File: config.mk
export PLATFORM = ihp-sg13g2
export DESIGN_NAME = fetch_sequencer
export DESIGN_NICKNAME = d
export VERILOG_FILES = /design/src/rtl/cpu_pkg.sv /design/src/rtl/fetch_sequencer.sv
export SDC_FILE = /design/constraint.sdc
export NUM_CORES = 1
export LEC_CHECK = 0
export ABC_AREA = 1
export BUFFER_PORTS_ARGS = -buffer_cell sg13g2_buf_1
export CORE_AREA = 18 18 99 102
export CTS_CLUSTER_DIAMETER = 120
export DETAILED_ROUTE_END_ITERATION = 10
export DIE_AREA = 0 0 117 120
export PLACE_DENSITY = 0.75
export SYNTH_ARGS = -nofsm -noshare
export SYNTH_HDL_FRONTEND = slang
export SYNTH_SLANG_ARGS = --single-unit
File: constraint.sdc
create_clock -name clk -period 1.2 [get_ports clk]
set_input_delay 0.06 -clock clk [delete_from_list [all_inputs] [get_ports clk]]
set_output_delay 0.06 -clock clk [all_outputs]
set_load 0.02 [all_outputs]
File: src/rtl/cpu_pkg.sv
// Shared types and constants for the CPU front end.
package cpu_pkg;

  localparam int INST_W = 8;
  localparam logic [INST_W-1:0] HALT_OPCODE_DEFAULT = 8'hFF;

  typedef enum logic [1:0] {
    IDLE  = 2'd0,
    FETCH = 2'd1,
    HALT  = 2'd2
  } fetch_state_t;

endpackage

File: src/rtl/fetch_sequencer.sv
// Program counter and fetch controller: walks instruction_memory, registers each
// word and hands it to decode over valid/ready, with branch redirect and halt detect.
module fetch_sequencer
  import cpu_pkg::*;
#(
  parameter int                IMEM_DEPTH  = 4,
  parameter int                RESET_PC    = 0,
  parameter logic [INST_W-1:0] HALT_OPCODE = HALT_OPCODE_DEFAULT,
  localparam int               AW          = (IMEM_DEPTH > 1) ? $clog2(IMEM_DEPTH) : 1
) (
  input  logic              clk,
  input  logic              rst,
  input  logic              start,
  output logic [AW-1:0]     PC_value,
  input  logic [INST_W-1:0] instruction,
  output logic [INST_W-1:0] inst_out,
  output logic              inst_valid,
  input  logic              inst_ready,
  input  logic              branch_valid,
  input  logic [AW-1:0]     branch_target,
  output logic              halted,
  output logic              busy,
  output logic [15:0]       fetch_count
);

  fetch_state_t      state_q, state_d;
  logic [AW-1:0]     pc_q, pc_d;
  logic [INST_W-1:0] inst_q, inst_d;
  logic              valid_q, valid_d;
  logic [15:0]       count_q, count_d;

  logic              transfer;
  logic              load;
  logic [AW-1:0]     pc_inc;
  logic [AW-1:0]     branch_pc;

  assign transfer = valid_q & inst_ready;
  assign load     = (state_q == FETCH) & (~valid_q | inst_ready);

  // Explicit wrap compare keeps non-power-of-two depths legal.
  assign pc_inc    = (pc_q == AW'(IMEM_DEPTH - 1)) ? '0 : pc_q + AW'(1);
  assign branch_pc = (int'(branch_target) >= IMEM_DEPTH) ? '0 : branch_target;

  always_comb begin
    // NOTE: every next-state signal gets its hold value first so no path leaves one unassigned (no latches).
    state_d = state_q;
    pc_d    = pc_q;
    inst_d  = inst_q;
    valid_d = valid_q & ~inst_ready;
    count_d = count_q;

    if (transfer && count_q != 16'hFFFF) begin
      count_d = count_q + 16'd1;
    end

    unique case (state_q)
      IDLE: begin
        if (start) begin
          state_d = FETCH;
          pc_d    = AW'(RESET_PC);
          count_d = '0;
        end
      end
      FETCH: begin
        if (branch_valid) begin
          pc_d    = branch_pc;
          valid_d = 1'b0;
        end else if (load) begin
          if (instruction != HALT_OPCODE) begin
            inst_d  = instruction;
            valid_d = 1'b1;
            pc_d    = pc_inc;
          end else begin
            state_d = HALT;
          end
        end
      end
      HALT: begin
        if (branch_valid) begin
          state_d = FETCH;
          pc_d    = branch_pc;
          valid_d = 1'b0;
        end
      end
      default: state_d = IDLE;
    endcase
  end

  // NOTE: state registers use non-blocking assignment so every flop samples pre-edge values.
  always_ff @(posedge clk) begin
    if (rst) begin
      state_q <= IDLE;
      pc_q    <= AW'(RESET_PC);
      inst_q  <= '0;
      valid_q <= 1'b0;
      count_q <= '0;
    end else begin
      state_q <= state_d;
      pc_q    <= pc_d;
      inst_q  <= inst_d;
      valid_q <= valid_d;
      count_q <= count_d;
    end
  end

  assign PC_value    = pc_q;
  assign inst_out    = inst_q;
  assign inst_valid  = valid_q;
  assign halted      = (state_q == HALT);
  assign busy        = (state_q == FETCH);
  assign fetch_count = count_q;

endmodule

==> results by group, run 1 <==
Placed design
  – Post-detail-place hpwl: 4260 µm
  – Pre-CTS WS: 91.4 ps
  – PortBufs: 43
  – GPL Wtd Cong: 0.513
  – DP Cell Count: 273

Worst setup path
  – R2R Path Start: fetch_count[0]$_SDFF_PP0_
  – Worst setup SP type: flip-flop
  – CP startpoint: fetch_count[0]$_SDFF_PP0_
  – Delay-heaviest family, CP: simple AND/OR/NAND/NOR gates
  – Setup CP Type: reg2reg
  – Slowest library cell on the worst path: dfrbpq_2
  – Crit path max fanout: 5
  – Buf+Inv Stages, Crit Path: 2
  – Worst R2R End: fetch_count[13]$_SDFF_PP0_
  – Cell Chain, Critical Path: nand2_2, nor2_2, nand3_1, inv_1, nand3_1, nor2_2, buf_1, nor4_2
  – CP Depth: 8
  – Critical Path AT: 1180 ps
  – Crit. End Element: flip-flop
  – CP Data Required Time: 1300 ps
  – CP Capture Point: fetch_count[13]$_SDFF_PP0_
  – CP max stage delay: 210 ps
  – Worst reg2reg path depth: 8
  – R2R Setup Slk: 110 ps

Detailed routing
  – Vias/cell: 4.99
  – Routed Antenna Nets: 0
  – Iter 0 DRT Violations: 53
  – Metal4 wire length: 64 µm
  – Metal2 WL: 2880 µm
  – DR DRC count: 0
  – Drt wl/cell: 18.1 µm
  – Routed vias: 1427
  – DRT Pass-1 Iters: 4
  – Final wirelength: 5170 µm
  – Metal3 WL: 2220 µm

Power
  – Logic pwr share: 8.2%
  – Pint: 1.69 mW
  – Clock group share of total power: 25.0%
  – Tot Pwr: 2.04 mW
  – Pwr/cell area: 575 nW/µm²
  – Max VDD drop: 5.94 mV
  – Seq pwr share: 66.8%
  – Leakage power: 184 nW
  – Switching share of power: 17.5%
  – Net switching power: 0.357 mW

Global routing
  – Grt Metal2 use: 15.6%
  – Metal3 usage: 7.99%
  – Largest net degree at the start of global routing: 9
  – Vias in the first global route: 1422
  – First-pass GRT wire length: 8450 µm
  – Grt ovf: 0
  – GR peak layer: Metal2
  – Metal4 usage: 0%
  – Initial antenna violation count: 0
  – Total GRT Usage: 5.62%

STA
  – Final setup vio count: 0
  – Fmax: 919 MHz
  – Max-fanout violation count: 0
  – Worst slew pin tran: 205 ps
  – Final Hold Viols: 0
  – Tmin final: 1090 ps
  – Hold slack: 60.8 ps
  – Slew HR: 91.8%
  – PnR worst setup slack: 112 ps
  – Slew Limit Fails: 0
  – Final Skew: 1.62 ps
  – Final period util: 90.7%

Clocking
  – CTS tree: done
  – # clock sinks: 29
  – CTS root buf: buf_4
  – H-tree levels: 3
  – Maximum root-to-sink buffer count: 2
  – Worst skew pair latency: 220 ps
  – Worst-path clk slew: 40 ps
  – Num CTS Buffers: 9

Job
  – Total of max-cap violations: 0

Logic synthesis
  – Synthesized area: 2870 µm²
  – Synth cell types: 28
  – Synth Instances: 200
  – Syn avg cell area: 14.4 µm²
  – Post-synthesis sequential area ratio: 49.4%
  – Yosys reg bits: 29
  – YS warnings: 1

Layout
  – Commonest non-fill, non-tap cell in the layout: buf_1
  – Nets: 300
  – Filler cell count: 389
  – Final Non-Filler Cells: 286
  – Layout cell share with drive strength beyond 1: 13.3%
  – Area of the multi-input gates: 1200 µm²
  – Most frequent cells in the layout: buf_1 (49), inv_1 (36), tiehi (29)
  – Area grow syn2layout: 23.5%
  – Antenna Cells: 0
  – Seq. cell area: 1430 µm²

Floorplanning
  – Chip width: 117 µm
  – Core Area: 6400 µm²
  – Well Taps: 0
  – # IOs: 44
  – Die height: 120 µm
  – Initial core utilization: 44.9%
  – Die area: 14000 µm²
  – # rows: 21

Run status
  – Status: complete, no violations

Min path
  – Hold Path Class: in2reg
==> synth_stat cells, drive strengths merged <==
cell type | n | area share [%]
and3 | 1 | 0.44
buf | 3 | 1.3
and2 | 2 | 0.63
nand3b | 1 | 0.44
nand2 | 33 | 9.5
nor4 | 1 | 0.76
o21ai | 14 | 4.4
inv | 36 | 7.1
nand2b | 3 | 1.1
dfrbpq | 29 | 49
nor2b | 4 | 1.3
tiehi | 1 | 0.25
nand3 | 6 | 1.9
a21oi | 20 | 6.5
nor3 | 10 | 3.7
nand4 | 5 | 1.9
or2 | 2 | 0.63
nor2 | 27 | 7.8
xnor2 | 1 | 0.51
a21o | 1 | 0.44
==> power groups by stage <==
| stage | logic, mW | registers [mW] | clock network [mW] |
|---|---|---|---|
| 3_5_place_dp | 0.167 | 1.38 | 0 |
| 6_report | 0.167 | 1.37 | 0.510 |
| 5_1_grt | 0.189 | 1.37 | 0.574 |
| 3_3_place_gp | 0.165 | 1.38 | 0 |
| 4_1_cts | 0.167 | 1.37 | 0.528 |
| 2_1_floorplan | 0.0992 | 1.39 | 0 |
==> how the worst min path moves through the flow <==
stage,cells after the start,slack [ps],endpoint,startpoint
floorplan,2,200,inst_out[0]$_SDFFE_PP0P_,instruction[0]
global placement,2,280,inst_out[0]$_SDFFE_PP0P_,inst_out[0]$_SDFFE_PP0P_
detailed placement,2,280,inst_out[1]$_SDFFE_PP0P_,inst_out[1]$_SDFFE_PP0P_
CTS,3,50,inst_out[6]$_SDFFE_PP0P_,instruction[6]
global route,3,40,inst_out[6]$_SDFFE_PP0P_,instruction[6]
finish,3,60,inst_out[6]$_SDFFE_PP0P_,instruction[6]
==> timing repair <==
item	in CTS	in global routing
setup buffers	0	1
hold buffers	0	0
gates resized for setup	0	4
setup endpoints to repair	0	4
==> registers in the layout, indices dropped and copies added (netlist names) <==
signal       flops
PC_value         2
fetch_count     16
inst_out         8
inst_valid       1
state_q          2
==> routing by layer <==
metal | vias up | share of wire [%]
Metal3 | 16 | 43
Metal4 | 0 | 1.2
Metal2 | 611 | 56
Metal1 | 800 | -
Metal5 | - | 0
==> logic make-up (layout without fill, tap and decap cells) <==
family          count (synthesis)  after routing  share of synthesized area (%)
xor+xnor                        1              1                          0.505
other cells                     1             29                          0.253
buf+inv                        39             97                           8.40
compound gates                 35             35                           11.4
flops                          29             29                           49.4
simple gates                   95             95                           30.1
==> cell type report <==
class                   count  share of cell area [%]
repair buffers             49                    10.0
inverters                  36                    5.77
flip-flops and latches     29                    40.2
clock inverters             3                   0.460
clock buffers               9                    3.68
tie cells                  29                    5.93
multi-input cells         131                    33.9
==> per-stage QoR <==
step                      utilization, %  area [µm²]  TNS (ps)
after global routing                55.5        3550     -4.52
after floorplan                        -        3080         0
after global placement              52.9        3390         0
after detailed placement            52.9        3390         0
after CTS                           55.2        3540         0
final                               55.5        3550         0
==> worst min-delay path, cell delays in order <==
cell     delay (ps)
buf_1            60
o21ai_1          90
a21oi_1          30
Note: power is estimated with default switching activity, not from simulation.
==> inputs of run 2 (changes only) <==
--- a/config.mk
+++ b/config.mk
@@ -11,7 +11,9 @@
 export CTS_CLUSTER_DIAMETER = 120
 export DETAILED_ROUTE_END_ITERATION = 10
 export DIE_AREA = 0 0 117 120
+export GPL_ROUTABILITY_DRIVEN = 0
 export PLACE_DENSITY = 0.75
+export REMOVE_ABC_BUFFERS = 1
 export SYNTH_ARGS = -nofsm -noshare
 export SYNTH_HDL_FRONTEND = slang
 export SYNTH_SLANG_ARGS = --single-unit
==> run 2 against run 1 <==
Net effect:
- combinational power about the same
- total power about the same
- count of clock-buffer cells in the layout unchanged
- worst hold slack got worse by 4.2 ps
- clock skew increased by 1.6 ps
==> results by group, run 2 (synthesis gave the netlist of run 1 again) <==
Clocking
  – Worst-path clk slew: 40 ps (about the same)
  – H-tree levels: 3 (unchanged)
  – CTS root buf: buf_4 (unchanged)
  – Num CTS Buffers: 9 (unchanged)
  – Worst skew pair latency: 220 ps (about the same)
  – # clock sinks: 29 (unchanged)
  – Hold-fix buffer count after cts: 0 (unchanged)
  – Maximum root-to-sink buffer count: 2 (unchanged)
  – CTS tree: done (unchanged)

Floorplanning
  – Chip width: 117 µm (unchanged)
  – # rows: 21 (unchanged)
  – Die area: 14000 µm² (unchanged)
  – Core Area: 6400 µm² (unchanged)
  – Initial core utilization: 44.9% (unchanged)
  – Die height: 120 µm (unchanged)
  – # IOs: 44 (unchanged)
  – Well Taps: 0 (unchanged)

Layout
  – Antenna Cells: 0 (unchanged)
  – Area grow syn2layout: 23.8% (was 23.5%)
  – Area of the multi-input gates: 1210 µm² (was 1200 µm²)
  – Filler cell count: 401 (was 389)
  – Final Core Density: 55.6% (was 55.5%)
  – Final Non-Filler Cells: 286 (unchanged)
  – Nets: 300 (unchanged)
  – Seq. cell area: 1420 µm² (was 1430 µm²)
  – Most frequent cells in the layout: buf_1 (48), inv_1 (36), tiehi (29) (was buf_1 (49), inv_1 (36), tiehi (29))
  – Layout cell share with drive strength beyond 1: 13.3% (unchanged)
  – Max FFs per register: 16 (unchanged)
  – Commonest non-fill, non-tap cell in the layout: buf_1 (unchanged)

STA
  – Fmax: 912 MHz (was 919 MHz)
  – Max-fanout violation count: 0 (unchanged)
  – RSZ-0062 raised after global routing: false
  – Worst slew pin tran: 207 ps (was 205 ps)
  – Final setup vio count: 0 (unchanged)
  – Final Hold Viols: 0 (unchanged)
  – Slew HR: 91.7% (was 91.8%)
  – Final Skew: 3.25 ps (was 1.62 ps)
  – Post-route setup TNS: 0 ps (unchanged)
  – Slew Limit Fails: 0 (unchanged)
  – Tmin final: 1100 ps (was 1090 ps)
  – Final period util: 91.4% (was 90.7%)

Power
  – Leakage power: 185 nW (was 184 nW)
  – Logic pwr share: 8.1% (was 8.2%)
  – Seq pwr share: 66.8% (about the same)
  – Clock group share of total power: 25.2% (was 25.0%)
  – Switching share of power: 17.5% (about the same)
  – Max VDD drop: 10.3 mV (was 5.94 mV)
  – Pint: 1.69 mW (about the same)
  – Pwr/cell area: 574 nW/µm² (was 575 nW/µm²)
  – Net switching power: 0.356 mW (was 0.357 mW)

Worst setup path
  – Crit-path most repeated cell: nand2_2
  – Buf+Inv Stages, Crit Path: 1 (was 2)
  – Critical Path AT: 1190 ps (was 1180 ps)
  – Delay-heaviest family, CP: simple AND/OR/NAND/NOR gates (unchanged)
  – CP Data Required Time: 1290 ps (was 1300 ps)
  – Crit path max fanout: 5 (unchanged)
  – Slowest library cell on the worst path: dfrbpq_1 (was dfrbpq_2)
  – Cell Chain, Critical Path: nand2_2, nor2_2, nand2_2, nor3_2, nor3_2, nand2_2, inv_4, nand2b_2, nand2_2, nor2_1 (was nand2_2, nor2_2, nand3_1, inv_1, nand3_1, nor2_2, buf_1, nor4_2)
  – Setup CP Type: reg2reg (unchanged)
  – Crit. End Element: flip-flop (unchanged)
  – CP max stage delay: 220 ps (was 210 ps)
  – Worst setup SP type: flip-flop (unchanged)

Detailed routing
  – Routed vias: 1412 (was 1427)
  – DR DRC count: 0 (unchanged)
  – Vias/cell: 4.94 (was 4.99)
  – Routed Antenna Nets: 0 (unchanged)
  – Final wirelength: 5200 µm (was 5170 µm)
  – Drt wl/cell: 18.2 µm (was 18.1 µm)
  – Iter 0 DRT Violations: 83 (was 53)
  – DRT Pass-1 Iters: 4 (unchanged)

Global routing
  – Total GRT Usage: 5.64% (was 5.62%)
  – Grt Metal2 use: 14.7% (was 15.6%)
  – GR peak layer: Metal2 (unchanged)
  – First-pass GRT wire length: 8620 µm (was 8450 µm)
  – Metal4 usage: 0% (unchanged)
  – Grt ovf: 0 (unchanged)
  – Largest net degree at the start of global routing: 9 (unchanged)
  – Vias in the first global route: 1432 (was 1422)
  – Initial antenna violation count: 0 (unchanged)
  – Metal3 usage: 8.70% (was 7.99%)

Run status
  – Status: complete, no violations (unchanged)

Job
  – Total of max-cap violations: 0 (unchanged)

Placed design
  – Post-detail-place hpwl: 4270 µm (was 4260 µm)
  – DP Cell Count: 272 (was 273)
  – PortBufs: 43 (unchanged)

Min path
  – Hold Path Class: in2reg (unchanged)
[run 2: cell count changes in the layout (fill, tap and decap cells not counted)]
cell	delta
dfrbpq_2	-2
nand2_2	+1
nand2_1	-1
buf_4	+1
buf_1	-1
dfrbpq_1	+2
[run 2: final cells by class]
type                       instances  share of cell area [%]
sequential                        29                    40.0
multi-input combinational        131                    34.0
clock inverter                     3                   0.459
clock buffer                       9                    3.67
inverter                          36                    5.76
tie                               29                    5.92
timing repair buffer              49                    10.2
[run 2: per-layer routing]
| metal | wire length [µm] | vias up |
|---|---|---|
| Metal4 | 115 | 0 |
| Metal5 | 0 | - |
| Metal3 | 2230 | 24 |
| Metal2 | 2860 | 590 |
| Metal1 | - | 798 |
[run 2: worst paths after layout]
path	from	slack [ps]	to	cells past startpoint
hold / removal	instruction[4]	60	inst_out[4]$_SDFFE_PP0P_	3
setup reg to reg	fetch_count[0]$_SDFF_PP0_	100	fetch_count[7]$_SDFF_PP0_	10
setup / recovery	fetch_count[0]$_SDFF_PP0_	100	fetch_count[7]$_SDFF_PP0_	10
hold reg to reg	inst_out[4]$_SDFFE_PP0P_	280	inst_out[4]$_SDFFE_PP0P_	2
[run 2: power by group through the flow]
| stage | sequential (mW) | clock (mW) | combinational, mW |
|---|---|---|---|
| finish | 1.36 | 0.514 | 0.165 |
| detailed placement | 1.38 | 0 | 0.166 |
| floorplan | 1.39 | 0 | 0.0914 |
| CTS | 1.36 | 0.534 | 0.166 |
| global route | 1.37 | 0.581 | 0.189 |
| global placement | 1.38 | 0 | 0.163 |
[run 2: worst min-delay path, cell delays in order]
cell and delay [ps]:
buf_1 60, o21ai_1 90, a21oi_1 30
[run 2: metrics by stage]
| step | cell area, µm² | hold slack (ps) | total power [mW] | worst slack [ps] |
|---|---|---|---|---|
| floorplan | 3040 | 113 | 1.48 | 15.4 |
| global placement | 3380 | 274 | 1.54 | 92.6 |
| detailed placement | 3380 | 279 | 1.54 | 47.7 |
| CTS | 3530 | 48.5 | 2.06 | 33.0 |
| global route | 3560 | 44.7 | 2.14 | 5.20 |
| finish | 3560 | 56.6 | 2.04 | 104 |
[run 2: what timing repair did]
item | in CTS | in global routing
resized for setup | 0 | 3
setup buffers | 0 | 2
endpoints found under the setup margin | 0 | 5
==> inputs of run 3 (changes only) <==
==> constraint.sdc (replaced) <==
create_clock -name clk -period 1.4 [get_ports clk]
set_input_delay 0.07 -clock clk [delete_from_list [all_inputs] [get_ports clk]]
set_output_delay 0.07 -clock clk [all_outputs]
set_load 0.02 [all_outputs]
==> run 3 against run 2 <==
Net effect:
- core utilization down 0.57 points
- die area unchanged
- design area down 1.0%
- setup slack better by 150 ps
- via count down 0.50%
- critical path depth down 2
- total power down 14%
- clock skew up 2.0 ps
==> results by group, run 3 (synthesis gave the netlist of run 1 again) <==
Power
  – Max VDD drop: 4.81 mV (was 10.3 mV)
  – Logic pwr share: 8.1% (about the same)
  – Net switching power: 0.303 mW (was 0.356 mW)
  – Leakage power: 184 nW (was 185 nW)
  – Pwr/cell area: 496 nW/µm² (was 574 nW/µm²)
  – Pint: 1.44 mW (was 1.69 mW)
  – Clock group share of total power: 25.0% (was 25.2%)
  – Seq pwr share: 66.9% (was 66.8%)
  – Switching share of power: 17.3% (was 17.5%)

Clocking
  – Post-CTS Setup Bufs: 0 (unchanged)
  – H-tree levels: 3 (unchanged)
  – Worst-path clk slew: 40 ps (about the same)
  – CTS root buf: buf_4 (unchanged)
  – Num CTS Buffers: 9 (unchanged)
  – # clock sinks: 29 (unchanged)
  – Worst skew pair latency: 210 ps (was 220 ps)
  – Hold-fix buffer count after cts: 0 (unchanged)
  – Post-cts resize count: 0 (unchanged)
  – CTS tree: done (unchanged)
  – Maximum root-to-sink buffer count: 2 (unchanged)

Detailed routing
  – Routed vias: 1405 (was 1412)
  – Vias/cell: 4.96 (was 4.94)
  – DRT Pass-1 Iters: 4 (unchanged)
  – Final wirelength: 5090 µm (was 5200 µm)
  – Iter 0 DRT Violations: 46 (was 83)
  – Drt wl/cell: 18.0 µm (was 18.2 µm)
  – Routed Antenna Nets: 0 (unchanged)
  – DR DRC count: 0 (unchanged)

Floorplanning
  – # rows: 21 (unchanged)
  – Die height: 120 µm (unchanged)
  – Die area: 14000 µm² (unchanged)
  – Well Taps: 0 (unchanged)
  – # IOs: 44 (unchanged)
  – Initial core utilization: 44.9% (unchanged)
  – Chip width: 117 µm (unchanged)
  – Core Area: 6400 µm² (unchanged)

Global routing
  – Grt ovf: 0 (unchanged)
  – Grt Metal2 use: 14.2% (was 14.7%)
  – Vias in the first global route: 1467 (was 1432)
  – First-pass GRT wire length: 8450 µm (was 8620 µm)
  – GR peak layer: Metal2 (unchanged)
  – Largest net degree at the start of global routing: 9 (unchanged)
  – Metal3 usage: 8.55% (was 8.70%)
  – Total GRT Usage: 5.48% (was 5.64%)
  – Metal4 usage: 0% (unchanged)
  – Initial antenna violation count: 0 (unchanged)

STA
  – Final Hold Viols: 0 (unchanged)
  – Tmin final: 1140 ps (was 1100 ps)
  – Fmax: 876 MHz (was 912 MHz)
  – Slew HR: 91.6% (was 91.7%)
  – Final setup vio count: 0 (unchanged)
  – Worst slew pin tran: 210 ps (was 207 ps)
  – Final Skew: 5.23 ps (was 3.25 ps)
  – Final period util: 81.6% (was 91.4%)
  – Post-route setup TNS: 0 ps (unchanged)
  – Max-fanout violation count: 0 (unchanged)
  – RSZ-0062 raised after global routing: false (unchanged)
  – Slew Limit Fails: 0 (unchanged)

Layout
  – Area grow syn2layout: 22.5% (was 23.8%)
  – Max FFs per register: 16 (unchanged)
  – Nets: 297 (was 300)
  – Antenna Cells: 0 (unchanged)
  – Final Non-Filler Cells: 283 (was 286)
  – Commonest non-fill, non-tap cell in the layout: buf_1 (unchanged)
  – Most frequent cells in the layout: buf_1 (46), inv_1 (36), dfrbpq_1 (29), tiehi (29), nand2_1 (24) (was buf_1 (48), inv_1 (36), tiehi (29))
  – Layout cell share with drive strength beyond 1: 12.0% (was 13.3%)

Worst setup path
  – Worst setup SP type: flip-flop (unchanged)
  – Crit path max fanout: 7 (was 5)
  – Setup CP Type: reg2reg (unchanged)
  – Critical Path AT: 1230 ps (was 1190 ps)
  – R2R Setup Slk: 260 ps (was 100 ps)
  – Crit. End Element: flip-flop (unchanged)
  – CP Data Required Time: 1490 ps (was 1290 ps)

Placed design
  – Post-detail-place hpwl: 4270 µm (about the same)
  – DP Cell Count: 271 (was 272)
  – PortBufs: 43 (unchanged)

Job
  – Total of max-cap violations: 0 (unchanged)

Run status
  – Status: complete, no violations (unchanged)

Min path
  – Hold Path Class: in2reg (unchanged)
[run 3: cell count changes in the layout (fill, tap and decap cells not counted), sizes merged]
cell,change
buf,-3
[run 3: cell type report]
cell class	instances	area (µm²)
repair buffers	46	334
fillers	408	2880
inverters	36	205
tie cells	29	210
clock inverters	3	16.3
multi-input cells	131	1200
clock buffers	9	131
flip-flops and latches	29	1420
[run 3: worst paths after layout]
check,start,to,depth (start not counted)
max,state_q[0]$_SDFFE_PP0P_,inst_out[0]$_SDFFE_PP0P_,8
min,instruction[1],inst_out[1]$_SDFFE_PP0P_,3
max reg2reg,state_q[0]$_SDFFE_PP0P_,inst_out[0]$_SDFFE_PP0P_,8
min reg2reg,inst_out[1]$_SDFFE_PP0P_,inst_out[1]$_SDFFE_PP0P_,2
[run 3: power by group through the flow]
stage	sequential, mW	clock (mW)	combinational (mW)
after detailed placement	1.18	0	0.141
after global placement	1.18	0	0.139
after CTS	1.17	0.454	0.142
after floorplan	1.19	0	0.0784
after global routing	1.17	0.490	0.162
final	1.17	0.436	0.141
[run 3: metal layers]
| metal | vias to the layer above | wire length (µm) |
|---|---|---|
| Metal5 | - | 0 |
| Metal2 | 599 | 2850 |
| Metal1 | 792 | - |
| Metal3 | 14 | 2210 |
| Metal4 | 0 | 38 |
[run 3: worst max-delay path: stages (launching register included)]
cell and delay, ps:
dfrbpq_1 210, inv_1 50, nor2_2 90, inv_2 60, nor2_2 60, nand3_1 210, buf_1 180, o21ai_1 110
a21oi_1 50
[run 3: per-stage QoR]
step / hold slack [ps] / instance area, µm² / utilization (%) / power (mW) / worst slack, ps
2_1_floorplan: 123 / 3040 / - / 1.27 / 215
3_3_place_gp: 275 / 3370 / 52.7 / 1.32 / 284
3_5_place_dp: 281 / 3370 / 52.7 / 1.32 / 270
4_1_cts: 67.8 / 3520 / 55.0 / 1.76 / 252
5_1_grt: 68.9 / 3520 / 55.0 / 1.82 / 141
6_report: 80.3 / 3520 / 55.0 / 1.75 / 258
